==> src/rtl/mode_stopwatch_lap.sv <==
// Stopwatch mode for the 16x2 LCD path: BCD mm:ss:cc counter with run/pause/idle
// control and a circular lap buffer, returning one ASCII character per index.
module mode_stopwatch_lap #(
    parameter int CLK_HZ    = 50000000,
    parameter int TICK_HZ   = 100,
    parameter int LAP_DEPTH = 4,
    parameter int MAX_MIN   = 59
) (
    input  logic       clk,
    input  logic       rst,
    input  logic [3:0] sw_in,
    input  logic [4:0] index,
    output logic [7:0] out,
    output logic       running,
    output logic [3:0] lap_count,
    output logic       ovf
);
    localparam int DIV = CLK_HZ / TICK_HZ;
    localparam int DIV_W = (DIV > 1) ? $clog2(DIV) : 1;
    localparam int PTR_W = (LAP_DEPTH > 1) ? $clog2(LAP_DEPTH) : 1;
    localparam logic [DIV_W-1:0] DIV_LAST = DIV_W'(DIV - 1);
    localparam logic [PTR_W-1:0] PTR_LAST = PTR_W'(LAP_DEPTH - 1);
    localparam logic [7:0] MAX_M = 8'(((MAX_MIN / 10) << 4) | (MAX_MIN % 10));
    localparam logic [3:0] DEPTH = 4'(LAP_DEPTH);
    localparam logic [7:0] TITLE [10] = '{"S", "t", "o", "p", " ", "W", "a", "t", "c", "h"};
    localparam logic [7:0] LBL_LIVE [4] = '{"T", "I", "M", "E"};
    localparam logic [7:0] LBL_LAP [4] = '{"L", "A", "P", " "};

    typedef enum logic [1:0] {S_IDLE, S_RUN, S_PAUSE} state_t;

    state_t           state_q, state_d;
    logic [3:0]       sw_prev_q;
    logic [DIV_W-1:0] div_q, div_d;
    logic [23:0]      time_q, time_d;
    logic             ovf_q, ovf_d;
    logic [3:0]       cnt_q, cnt_d;
    logic [PTR_W-1:0] wr_ptr_q, wr_ptr_d;
    logic [3:0]       view_q, view_d;
    logic [7:0]       out_q, out_d;
    logic [23:0]      lap_buf_q [LAP_DEPTH];

    logic [3:0]       sw_edge;
    logic             tick, cs_wrap, s_wrap, m_wrap, clr_acc, lap_we;
    logic [7:0]       cs_n, s_n, m_n;
    logic [4:0]       rd_sum;
    logic [PTR_W-1:0] rd_idx;
    logic [23:0]      disp_time;

    function automatic logic [7:0] bcd_inc(input logic [7:0] v);
        if (v[3:0] == 4'd9) return {v[7:4] + 4'd1, 4'd0};
        return {v[7:4], v[3:0] + 4'd1};
    endfunction

    always_comb begin
        sw_edge = sw_in & ~sw_prev_q;
        tick    = (state_q == S_RUN) && (div_q == DIV_LAST);
        cs_wrap = (time_q[7:0] == 8'h99);
        s_wrap  = (time_q[15:8] == 8'h59);
        m_wrap  = (time_q[23:16] == MAX_M);
        cs_n    = cs_wrap ? 8'h00 : bcd_inc(time_q[7:0]);
        s_n     = cs_wrap ? (s_wrap ? 8'h00 : bcd_inc(time_q[15:8])) : time_q[15:8];
        m_n     = (cs_wrap && s_wrap) ? (m_wrap ? 8'h00 : bcd_inc(time_q[23:16])) : time_q[23:16];
        clr_acc = sw_edge[0] && (state_q != S_RUN);
    end

    always_comb begin
        state_d  = state_q;
        div_d    = div_q;
        time_d   = time_q;
        ovf_d    = ovf_q;
        cnt_d    = cnt_q;
        wr_ptr_d = wr_ptr_q;
        view_d   = view_q;
        lap_we   = 1'b0;
        if (clr_acc) begin
            state_d  = S_IDLE;
            div_d    = '0;
            time_d   = '0;
            ovf_d    = 1'b0;
            cnt_d    = '0;
            wr_ptr_d = '0;
            view_d   = '0;
        end else begin
            case (state_q)
                S_RUN:   div_d = tick ? '0 : div_q + DIV_W'(1);
                S_PAUSE: div_d = div_q;
                default: div_d = '0;
            endcase
            if (tick) begin
                time_d = {m_n, s_n, cs_n};
                if (cs_wrap && s_wrap && m_wrap) ovf_d = 1'b1;
            end
            // Lap stores the pre-tick time_q; a full buffer overwrites the oldest slot.
            if (sw_edge[2] && (state_q == S_RUN)) begin
                lap_we   = 1'b1;
                wr_ptr_d = (wr_ptr_q == PTR_LAST) ? '0 : wr_ptr_q + PTR_W'(1);
                if (cnt_q < DEPTH) cnt_d = cnt_q + 4'd1;
            end
            if (sw_edge[1]) begin
                if (state_q == S_RUN) begin
                    state_d = S_PAUSE;
                end else begin
                    state_d = S_RUN;
                    view_d  = '0;
                end
            end else if (sw_edge[3] && (state_q != S_RUN) && (cnt_q != 4'd0)) begin
                view_d = (view_q == cnt_q) ? 4'd0 : view_q + 4'd1;
            end
        end
    end

    // View k maps to the k-th oldest entry; the oldest sits at wr_ptr once the buffer is full.
    always_comb begin
        rd_sum = ((cnt_q < DEPTH) ? 5'd0 : 5'(wr_ptr_q)) + 5'(view_q) - 5'd1;
        if (rd_sum >= 5'(LAP_DEPTH)) rd_sum = rd_sum - 5'(LAP_DEPTH);
        rd_idx    = (view_q == 4'd0) ? '0 : PTR_W'(rd_sum);
        disp_time = (view_q == 4'd0) ? time_q : lap_buf_q[rd_idx];
    end

    always_comb begin
        out_d = 8'h20;
        case (index)
            5'd0, 5'd1, 5'd2, 5'd3, 5'd4,
            5'd5, 5'd6, 5'd7, 5'd8, 5'd9: out_d = TITLE[index[3:0]];
            5'd11: out_d = (view_q != 4'd0) ? 8'h4C : 8'h20;
            5'd12: out_d = (view_q != 4'd0) ? 8'h30 + {4'h0, view_q} : 8'h20;
            5'd14: out_d = (state_q == S_RUN) ? 8'h52 : ((state_q == S_PAUSE) ? 8'h50 : 8'h20);
            5'd15: out_d = ovf_q ? 8'h2A : 8'h20;
            5'd16, 5'd17, 5'd18, 5'd19:
                out_d = (view_q == 4'd0) ? LBL_LIVE[index[1:0]] : LBL_LAP[index[1:0]];
            5'd21: out_d = 8'h30 + {4'h0, disp_time[23:20]};
            5'd22: out_d = 8'h30 + {4'h0, disp_time[19:16]};
            5'd23: out_d = 8'h3A;
            5'd24: out_d = 8'h30 + {4'h0, disp_time[15:12]};
            5'd25: out_d = 8'h30 + {4'h0, disp_time[11:8]};
            5'd26: out_d = 8'h3A;
            5'd27: out_d = 8'h30 + {4'h0, disp_time[7:4]};
            5'd28: out_d = 8'h30 + {4'h0, disp_time[3:0]};
            default: out_d = 8'h20;
        endcase
    end

    always_ff @(posedge clk) begin
        if (rst) begin
            state_q   <= S_IDLE;
            sw_prev_q <= '0;
            div_q     <= '0;
            time_q    <= '0;
            ovf_q     <= 1'b0;
            cnt_q     <= '0;
            wr_ptr_q  <= '0;
            view_q    <= '0;
            out_q     <= 8'h00;
        end else begin
            state_q   <= state_d;
            sw_prev_q <= sw_in;
            div_q     <= div_d;
            time_q    <= time_d;
            ovf_q     <= ovf_d;
            cnt_q     <= cnt_d;
            wr_ptr_q  <= wr_ptr_d;
            view_q    <= view_d;
            out_q     <= out_d;
        end
    end

    always_ff @(posedge clk) begin
        if (!rst && lap_we) lap_buf_q[wr_ptr_q] <= time_q;
    end

    assign out       = out_q;
    assign running   = (state_q == S_RUN);
    assign lap_count = cnt_q;
    assign ovf       = ovf_q;
endmodule

==> config.mk <==
export PLATFORM = asap7
export DESIGN_NAME = mode_stopwatch_lap
export DESIGN_NICKNAME = d
export VERILOG_FILES = /design/src/rtl/mode_stopwatch_lap.sv
export SDC_FILE = /design/constraint.sdc
export NUM_CORES = 1
export LEC_CHECK = 0
export ABC_AREA = 1
export BUFFER_PORTS_ARGS = -buffer_cell BUFx2_ASAP7_75t_R
export CORE_MARGIN = 2
export CORE_UTILIZATION = 45
export CORNER = BC
export DETAILED_ROUTE_END_ITERATION = 8
export PLACE_DENSITY = 0.65
export SYNTH_ARGS = -nofsm -noshare
export SYNTH_HDL_FRONTEND = slang
export SYNTH_SLANG_ARGS = --single-unit
==> constraint.sdc <==
# times in ps, capacitances in fF
create_clock -name clk -period 260 [get_ports clk]
set_input_delay 65 -clock clk [delete_from_list [all_inputs] [get_ports clk]]
set_output_delay 65 -clock clk [all_outputs]
set_load 10 [all_outputs]
## Word level (Yosys, flattened, before mapping)

Memory sizes are Yosys's and may differ from the RTL's.
Cells that the tools add are included.

| operators by class | value |
|---|---|
| $add $sub $neg | 20 |
| magnitude comparators | 4 |
| eq/ne operators | 38 |
| muxes and demuxes | 43 |
| bitwise logic cells | 4 |
| reduce and logical (&&, ||, !) cells | 29 |

Operators with widths:

| cell | count |
|---|---|
| 8-bit two-way mux | 16 |
| 8-bit one-hot mux with 13 select lines | 1 |
| 5-bit == test, second input constant | 12 |
| 6-bit by 4-bit adder with 7-bit output, first input constant | 7 |
| 19-bit one-hot mux with 2 select lines | 1 |
| 4-bit by 1-bit adder with 4-bit output, second input constant | 8 |
| 8-bit binary-select mux with 2-bit select | 2 |
| 5-bit by 4-bit == test with 1-bit output, second input constant | 6 |
| 7-bit two-way mux | 4 |
| 24-bit two-way mux | 1 |
| 5-bit by 3-bit == test with 1-bit output, second input constant | 4 |
| 4-bit two-way mux | 5 |
| 19-bit by 1-bit adder with 19-bit output, second input constant | 1 |
| 19-bit == test, second input constant | 1 |
| 19-bit two-way mux | 1 |
| 8-bit by 7-bit == test with 1-bit output, second input constant | 2 |
| 4-bit == test, second input constant | 3 |
| 2-bit AND reduction | 6 |
| 5-bit by 2-bit == test with 1-bit output, second input constant | 2 |
| 2-bit two-way mux | 5 |
| 10-bit OR reduction | 1 |
| 8-bit == test, second input constant | 1 |
| 1-bit logical AND | 8 |
| 2-bit nonzero test | 4 |
| other kinds (26) | 36 |

| storage, ports and cells | value |
|---|---|
| flip-flop bits (word level) | 68 |
| RAM bits | 96 |
| bits in read-only memories | 128 |
| output and inout bits | 14 |
| word-level logic and storage cells | 154 |
| memories | 2 |

Memory list:

| memory | depth | width | rd ports | clocked after Yosys merged registers in | wr ports | RTL line | text |
|---|---|---|---|---|---|---|---|
| (no name shown) | 16 | 8 | 1 | 0 | 0 | 124 | `5'd5, 5'd6, 5'd7, 5'd8, 5'd9: out_d = TITLE[index[3:0]];` |
| lap_buf_q | 4 | 24 | 1 | 0 | 1 | 40 | `logic [23:0] lap_buf_q [LAP_DEPTH];` |

## Longest topological paths before layout

Gate-level depths: netlist of run 1.
An unclocked memory read counts as a cell.

| depth | value |
|---|---|
| depth after elaboration | 11 |
| depth in mapped cells | 13 |
| mapped depth without buffers | 11 |

## Worst setup path after synthesis of run 1

No wires, ideal clock.

| timing | value |
|---|---|
| path type | input -> register |
| start | in index[2] |
| end | reg out_q[0], in the netlist out[0] |
| setup time | 15.0 ps |
| arrival | 233.4 ps |
| setup slack | 11.6 ps |
| cell stages on the path | 9 |
| buffers on the path | 2 |
| cell sequence | BUFx2 INVx1 NOR2x1 AND3x1 NOR2x1 AND3x1 AO21x1 BUFx3 AOI21x1 |

| between the ends | value |
|---|---|
| word-level cells in the longest chain between the ends | 5 |
| elaborated cells between the ends (all ways) | 34 |
| those cells by class | eq/ne (25); mux (3); bitwise (1); reduce/logical (4); memory (1) |

RTL lines:

| item | RTL line | text |
|---|---|---|
| start, declared | 12 | `input logic [4:0] index,` |
| 4-bit NOT with 5-bit output (not written as such) | 124 |  |
| memory read 16 x 8 bit | -- |  |
| 8-bit two-way mux (not written as such) (2 in series) | 124 |  |
| 8-bit one-hot mux with 13 select lines (*) | 122 | `case (index)` |
| end signal, assigned | 163 | `out_q <= out_d;` |
| end, declared | 39 | `logic [7:0] out_q, out_d;` |

Every way passes the cells marked *; elsewhere a longest branch is shown, timed or not. The select of a mux whose other input is x is not followed.
A chain may end at the register's enable or synchronous reset.

## Worst setup path after layout of run 1

| timing | value |
|---|---|
| start | reg state_q[1] |
| end | reg time_q[23] |

| between the ends | value |
|---|---|
| word-level cells in the longest chain between the ends | 3 |
| elaborated cells between the ends (all ways) | 6 |
| those cells by class | eq/ne (2); reduce/logical (4) |

RTL lines:

| item | RTL line | text |
|---|---|---|
| start, declared | 31 | `state_t state_q, state_d;` |
| start signal, assigned | 155 | `state_q <= state_d;` |
| 2-bit by 1-bit == test with 1-bit output / 2-bit by 1-bit inequality test with 1-bit output (equally long branches) | 56, 63 |  |
| 1-bit logical AND (on tied branches) | 56, 63 |  |
| 3-bit AND reduction (no source line) / 2-bit OR reduction (equally long branches) | -- |  |
| end signal, assigned | 158 | `time_q <= time_d;` |
| end, declared | 34 | `logic [23:0] time_q, time_d;` |

Parallel ways exist; a longest one is shown, timed or not.

==> metrics.txt, run 1 <==
grt ovf 0; core region area 310 µm²; CTS tree done; ANT nets after route 0; Clock Path Buffers 2; maxcap violations 0; pin count of the biggest net entering global routing 33; DRT Pass-1 Iters 3; final core occ 49.5%; drt via density 6.98; Top FF cell, synth DFFHQNx1; input/output buffers 23; Max Slew Vio Count 0; worst vdd ir between 0.006 and 0.007 V; DRT iter0 DRCs around 180; FFs w/ async S/R, synth 0%; first-pass GRT wire length approximately 4600 µm; Slew @ Worst Pin 109 ps; Hold Vio Cnt, Final 0; htree depth 4; Worst-path clk slew ~14 ps; gr usage total roughly 7.4%; crit path kind register to register; Mean Syn Cell Area 0.118 µm²; crit path launch type register; area of placed instances 147 µm²; #FFs+latches synth about 160; Synthesized Nets ~1,200; residual DRC count 0; post-synthesis sequential area ratio between 30% and 40%; Placer Congestion 0.585; crit-path max FO 7; Yosys top cell area share roughly a third; Worst Min Path Start sw_in[1]; commonest cells in the netlist 183 x NOR2x1, 163 x DFFHQNx1, 156 x NAND2x1; clk sinks between 150 and 200; status finished, final reports clean; fmax 3990 MHz; root buffer cell BUFx4; Synth area leaders DFFHQNx1 34%, NOR2x1 11%, NAND2x1 9.7%; Via Count ~9,600; Hold Path Sink sw_prev_q[1]; Worst slew margin about two thirds; library cells used by synthesis 39; most frequent cell after synthesis NOR2x1; area grow syn2layout 8.58%; setup_tns 0 ps; PwrDens 14,500 nW/µm²; Worst setup EP type register; Setup violations, final 0; Layout Nets approximately 1,200; crit path DAT approximately 300 ps; Req. time, crit path 309 ps; Rows 65; fin crit share between 90% and 100%; clock power share between 40 and 50%; R2R depth 10; Starting Density between 40 and 50%; number of CTS-inserted buffers 17; sequential fraction of design power around 45%; vias in the first global route 8,833; reg2reg start state_q[1]; Synth Instances ~1,200; area leader, netlist DFFHQNx1; Die X between 20 and 25 µm; Worst Hold Depth 2; fin crit period 250 ps; Ys Warns 1; Final Instance Area 153 µm²; Die ar. ~470 µm²; fin cells approximately 1,400; leakage approximately 100 nW; dpl cells about 1,300; die span in y roughly 22 µm; r2r setup slk between 9 and 10 ps; Diodes inserted 0; Sw Share 24.1%; share of layout cells above drive strength 1 about 18%; unrepaired setup endpoints after global routing true; class of the tightest hold or removal check primary input to register; WL/cell roughly 2.1 µm; switching power 0.536 mW; io pins 25; hpwl dp 2130 µm; clock skew between 5 and 6 ps; worst r2r dst time_q[23]; DRT Wirelength 2850 µm; combinational power share 7.8%; Post-Syn Area around 140 µm²; Clock Latency Late Sink around 66 ps; Cell Int Power 1.68 mW
-- area by class of cell --
cell class | count | area, µm²
Fill cell | 1676 | 156
Multi-Input combinational cell | 810 | 81.5
Sequential cell | 163 | 47.5
Timing Repair Buffer | 75 | 7.04
Inverter | 158 | 6.95
Clock buffer | 24 | 5.58
Tap cell | 130 | 3.79
Clock inverter | 8 | 1.05
Tie cell | 1 | 0.0437
-- routing by layer --
metal	wire length, µm	share of wire [%]	GRT usage [%]	up-vias
M5	45	1.6	1.60	0
M3	1440	51	15.4	367
M4	167	5.9	1.36	51
M1	-	-	-	3897
M6	0	0	0	0
M2	1200	42	17.4	5240
M7	0	0	0	-
-- worst max-delay path: stages, from the launching register on --
cell	delay [ps]
DFFHQNx1	45
INVx2	17
NOR2x2	17
AND3x1	17
NAND3x1	21
NOR2x2	23
NAND3x2	22
NOR2x2	19
NAND2x2	24
OAI21x1	12
AOI21x1	9
-- registers in the layout, summed over array words and instances, names as in the netlist --
register and count:
view_q 4, lap_count 4, wr_ptr_q 2, out 7, div_q 19, lap_buf_q 96
sw_prev_q 4, time_q 24, state_q 2, ovf 1
-- worst max path at each step --
stage / from / end / slack (ps) / depth (start not counted)
2_1_floorplan: index[2] / out[0] / 12 / 9
5_1_grt: state_q[1] / time_q[23] / -0.2 / 10
6_report: state_q[1] / time_q[23] / 10 / 10
3_5_place_dp: index[1] / out[1] / 9 / 9
3_3_place_gp: index[1] / out[3] / 10 / 9
4_1_cts: state_q[1] / time_q[23] / 12 / 10
-- repair_timing --
action                     in CTS  in global routing
gates resized for setup         0                  0
setup endpoints to repair       0                  1
hold buffers                    0                  0
setup buffers                   0                  0
-- metrics by stage --
stage | total power [mW] | hold slack, ps | setup slack, ps
2_1_floorplan | 1.17 | 35.4 | 11.6
3_3_place_gp | 1.20 | 36.4 | 9.65
3_5_place_dp | 1.20 | 36.5 | 8.66
4_1_cts | 2.23 | 8.66 | 11.6
5_1_grt | 2.26 | 8.23 | -0.192
6_report | 2.22 | 12.1 | 9.58
-- cells in the final DEF (no fill, tap or decap), types with 5 or more instances in the layout --
cell type | netlist | routed
BUFx3 | 20 | 38
OA21x2 | 40 | 40
INVx1 | 155 | 155
NAND3x1 | 34 | 34
AO21x1 | 121 | 121
XOR2x2 | 18 | 18
AND4x1 | 10 | 10
OR4x1 | 12 | 12
BUFx6f | 3 | 14
NOR2x1 | 183 | 183
AND2x2 | 35 | 35
BUFx2 | 40 | 23
NAND2x1 | 156 | 156
AND3x1 | 37 | 37
AOI211x1 | 5 | 5
OAI21x1 | 43 | 43
OA211x2 | 6 | 6
AOI21x1 | 73 | 73
DFFHQNx1 | 163 | 163
BUFx10 | 0 | 16
-- cells by family after synthesis --
family / share of synthesized area [%]
AND/OR/NAND/NOR: 33.0
XOR/XNOR: 2.38
other: 0.0309
AO/OA/AOI/OAI: 22.2
flip-flops: 33.6
buffers and inverters: 8.70
-- power groups by stage --
stage | combinational, mW | sequential, mW | clock, mW
detailed placement | 0.172 | 1.03 | 0
global placement | 0.171 | 1.03 | 0
global route | 0.181 | 0.995 | 1.09
finish | 0.172 | 0.994 | 1.05
CTS | 0.173 | 0.995 | 1.06
floorplan | 0.150 | 1.02 | 0
No activity file was read; power rests on OpenSTA's default activity.
==> run 2: changes to the inputs <==
Settings changed: RECOVER_POWER from default to 25.
==> run 2 against run 1 <==
Against the previous run:
- via count hardly changed
- clock power hardly changed
- power hardly changed
- critical path depth stayed put
- sequential power hardly changed
- register-to-register slack hardly changed
- cell count stayed put
- non-clock buffer count stayed put
- routed wire length is 0.11% lower
- critical path type unchanged
- critical endpoint unchanged
- largest cell class unchanged
- largest power group unchanged
==> metrics.txt, run 2 (synthesis gave the netlist of run 1 again) <==
status finished, final reports clean; Rows 65; Die X approximately 22 µm; dpl cells approximately 1,300; Crit path largest cell delay 45 ps; root buffer cell BUFx4; Max Slew Vio Count 0; Clock Latency Late Sink between 60 and 70 ps; Via Count 9,564; area grow syn2layout 8.52%; commonest non-fill, non-tap cells in the layout 183 x NOR2x1, 163 x DFFHQNx1, 156 x NAND2x1; crit path launch type register; Req. time, crit path between 300 and 400 ps; WL/cell approximately 2.1 µm; commonest non-fill, non-tap cell in the layout NOR2x1; fin crit share approximately 96%; Final Instance Area around 150 µm²; clock skew slightly below 6 ps; maxcap violations 0; Worst-path clk slew roughly 14 ps; Hold Vio Cnt, Final 0; worst vdd ir between 0.006 and 0.007 V; crit path DAT 298 ps; share of layout cells above drive strength 1 18.2%; area of placed instances about 150 µm²; DRT Pass-1 Iters 4; input/output buffers 23; crit path kind register to register; fmax between 4000 and 5000 MHz; Crit path max-delay family simple AND/OR/NAND/NOR gates; buffers plus inverters on the worst setup path 1; residual DRC count 0; Setup WS pre-CTS 8.66 ps; Worst slew margin ~60%; vias in the first global route about 8,800; biggest regs lap_buf_q x96, time_q x24, div_q x19; io pins 25; clk sinks ~160; grt ovf 0; final setup margin roughly 11 ps; Slew @ Worst Pin between 100 and 150 ps; Post-CTS Setup Bufs 0; Starting Density between 40% and 50%; Die ar. about 470 µm²; fin crit period approximately 250 ps; number of CTS-inserted buffers 17; Clock Path Buffers 2; DRT iter0 DRCs approximately 180; die span in y between 20 and 25 µm; CTS tree done; core region area about 310 µm²; htree depth 4; class of the tightest hold or removal check primary input to register; Worst setup EP type register; Placer Congestion slightly below 0.6; Fill cells roughly 1,700; unrepaired setup endpoints after global routing true; gr usage total 7.43%; leakage a little over 100 nW; pin count of the biggest net entering global routing 33; DRT Wirelength between 2000 and 3000 µm; number of flip-flops in the largest register 96; worst hold slack 12.1 ps; Crit path top cell by count NOR2x2; largest register by flop count lap_buf_q; crit-path max FO 7; critical-path cell list INVx2 -> NOR2x2 -> AND3x1 -> NAND3x1 -> NOR2x2 -> NAND3x2 -> NOR2x2 -> NAND2x2 -> OAI21x1 -> AOI21x1; PwrDens 14,500 nW/µm²; critical path's slowest cell DFFHQNx1; drt via density 6.99; Layout Nets around 1,200; ANT nets after route 0; Setup violations, final 0; Diodes inserted 0; hpwl dp 2130 µm; fin cells approximately 1,400; first-pass GRT wire length approximately 4600 µm; overall power between 2 and 2.5 mW
==> run 2: cell count changes in the layout (fill, tap and decap cells not counted) <==
cell	previous run	this run
BUFx2	23	25
BUFx6f	14	13
BUFx3	38	37
==> run 2: report_power, final <==
group / internal [mW] / leakage, nW / switching, mW / total [mW]
logic: 0.0701 / 72.2 / 0.102 / 0.172
clock network: 0.636 / 6.11 / 0.418 / 1.05
registers: 0.978 / 24.4 / 0.0162 / 0.994
total: 1.68 / 103 / 0.536 / 2.22
==> run 2: cell type report <==
class | instances | area (µm²) | area share (%)
inverters | 158 | 6.95 | 4.53
clock buffers | 24 | 5.58 | 3.64
flip-flops and latches | 163 | 47.5 | 31.0
repair buffers | 75 | 6.95 | 4.53
clock inverters | 8 | 1.05 | 0.684
tie cells | 1 | 0.0437 | 0.0285
well taps | 130 | 3.79 | 2.47
multi-input cells | 810 | 81.5 | 53.1
==> run 2: through the flow <==
step                      setup TNS [ps]  util (%)
after global routing              -0.192      49.5
after detailed placement               0      47.4
after floorplan                        0         -
after CTS                              0      49.5
after global placement                 0      47.4
final                                  0      49.5
==> run 2: metal layers <==
metal	wire (µm)	GRT usage (%)	up-vias	share of wire, %
M3	1440	15.4	370	51
M1	-	-	3897	-
M2	1190	17.4	5246	42
M4	167	1.36	51	5.9
M5	45	1.60	0	1.6
M6	0	0	0	0
M7	0	0	-	0
==> run 2: worst paths after layout <==
check,end,slack [ps],cells after the start,from
setup / recovery,time_q[23],11,10,state_q[1]
hold / removal,sw_prev_q[1],12,2,sw_in[1]
setup reg to reg,time_q[23],11,10,state_q[1]
hold reg to reg,ovf,36,1,ovf
==> run 2: timing repair <==
action | CTS | global route
hold buffers | 0 | 0
gates resized for setup | 0 | 0
setup endpoints to repair | 0 | 1
==> run 3: changes to the inputs <==
Settings changed: CTS_BUF_LIST from default to BUFx8_ASAP7_75t_R.
==> run 3 against run 2 <==
Against the previous run:
- clock power is 27% lower
- core utilization is 0.61 points lower
- sequential share of layout area is 0.38 points higher
- flip-flop and latch count stayed put
- largest cell class unchanged
==> metrics.txt, run 3 (synthesis gave the netlist of run 1 again) <==
status finished, final reports clean; Setup violations, final 0; CTS tree done; fin crit period 248 ps; pin count of the biggest net entering global routing 33; buffers plus inverters on the worst setup path 1; Clock Path Buffers 2; DRT Wirelength about 2800 µm; PwrDens between 10,000 and 15,000 nW/µm²; Req. time, crit path roughly 300 ps; Worst-path clk slew around 15 ps; number of CTS-inserted buffers 17; Starting Density 45.6%; number of flip-flops in the largest register 96; commonest non-fill, non-tap cell in the layout NOR2x1; post-CTS resize count 0; ANT nets after route 0; gr usage total 7.41%; io pins 25; largest register by flop count lap_buf_q; Placer Congestion roughly 0.6; grt ovf 0; crit path kind register to register; die span in y 21.7 µm; crit path DAT between 200 and 300 ps; dpl cells between 1,000 and 1,500; class of the tightest hold or removal check primary input to register; Worst setup EP type register; critical path's slowest cell DFFHQNx1; fmax ~4000 MHz; Die ar. about 470 µm²; worst hold slack around 27 ps; Layout Nets between 1,000 and 1,500; drt via density 6.96; unrepaired setup endpoints after global routing false; Hold Vio Cnt, Final 0; Die X 21.7 µm; htree depth 4; final setup margin between 10 and 15 ps; biggest regs lap_buf_q x96, time_q x24, div_q x19; fin crit share between 90% and 100%; DRT Pass-1 Iters 3; first-pass GRT wire length 4560 µm; overall power just under 2 mW; critical-path cell list INVx2 -> NOR2x2 -> AND3x1 -> NAND3x1 -> NOR2x2 -> NAND3x2 -> NOR2x2 -> NAND2x2 -> OAI21x1 -> AOI21x1; input/output buffers 23; Final Instance Area 152 µm²; Clock Latency Late Sink a little over 50 ps; maxcap violations 0; Slew @ Worst Pin 128 ps; hold-fix buffer count after cts 0; Setup WS pre-CTS 8.66 ps; vias in the first global route 8,835; leakage between 100 and 150 nW; residual DRC count 0; Rows 65; final core occ ~49%; area grow syn2layout 7.19%; WL/cell about 2.1 µm; commonest non-fill, non-tap cells in the layout 183 x NOR2x1, 163 x DFFHQNx1, 156 x NAND2x1, 156 x INVx1, 121 x AO21x1; core region area 310 µm²; Crit path max-delay family simple AND/OR/NAND/NOR gates; DRT iter0 DRCs about 190; Worst slew margin around three fifths; crit path launch type register; Max Slew Vio Count 0; root buffer cell BUFx8; Crit path top cell by count NOR2x2; share of layout cells above drive strength 1 18.1%; Via Count ~9,500; clk sinks 163; fin cells approximately 1,400; worst vdd ir between 0.004 and 0.005 V; setup_tns 0 ps; crit-path max FO 7; Post-CTS Setup Bufs 0; clock skew 4.32 ps; hpwl dp approximately 2100 µm; Diodes inserted 0; area of placed instances about 150 µm²; Crit path largest cell delay roughly 45 ps
-- run 3: worst paths after layout --
kind         startpoint            to  slack [ps]  cells past startpoint
max          state_q[1]    time_q[23]          12                     10
min reg2reg         ovf           ovf          36                      1
min            sw_in[0]  sw_prev_q[0]          27                      2
max reg2reg  state_q[1]    time_q[23]          12                     10
-- run 3: cell type report --
class / instances / area [µm²]
flip-flops and latches: 163 / 47.5
repair buffers: 75 / 6.94
tie cells: 1 / 0.0437
well taps: 130 / 3.79
inverters: 158 / 6.94
multi-input cells: 810 / 81.5
clock buffers: 19 / 3.32
fillers: 1693 / 158
clock inverters: 13 / 1.46
-- run 3: worst register-to-register path, stage by stage (launching register included) --
cell and delay (ps):
DFFHQNx1 45, INVx2 17, NOR2x2 18, AND3x1 18, NAND3x1 20, NOR2x2 22
NAND3x2 23, NOR2x2 22, NAND2x2 25, OAI21x1 15, AOI21x1 9
-- run 3: per-layer routing --
metal | GRT usage, % | wire (µm) | part of all wire (%) | vias up
M5 | 1.58 | 47 | 1.7 | 0
M1 | - | - | - | 3897
M7 | 0 | 0 | 0 | -
M2 | 17.4 | 1210 | 42 | 5236
M3 | 15.3 | 1430 | 50 | 345
M4 | 1.34 | 161 | 5.7 | 53
M6 | 0 | 0 | 0 | 0
-- run 3: report_power, final --
part,internal (mW),switching [mW],total (mW)
sequential,0.977,0.0161,0.993
clock,0.365,0.403,0.768
combinational,0.0699,0.102,0.172
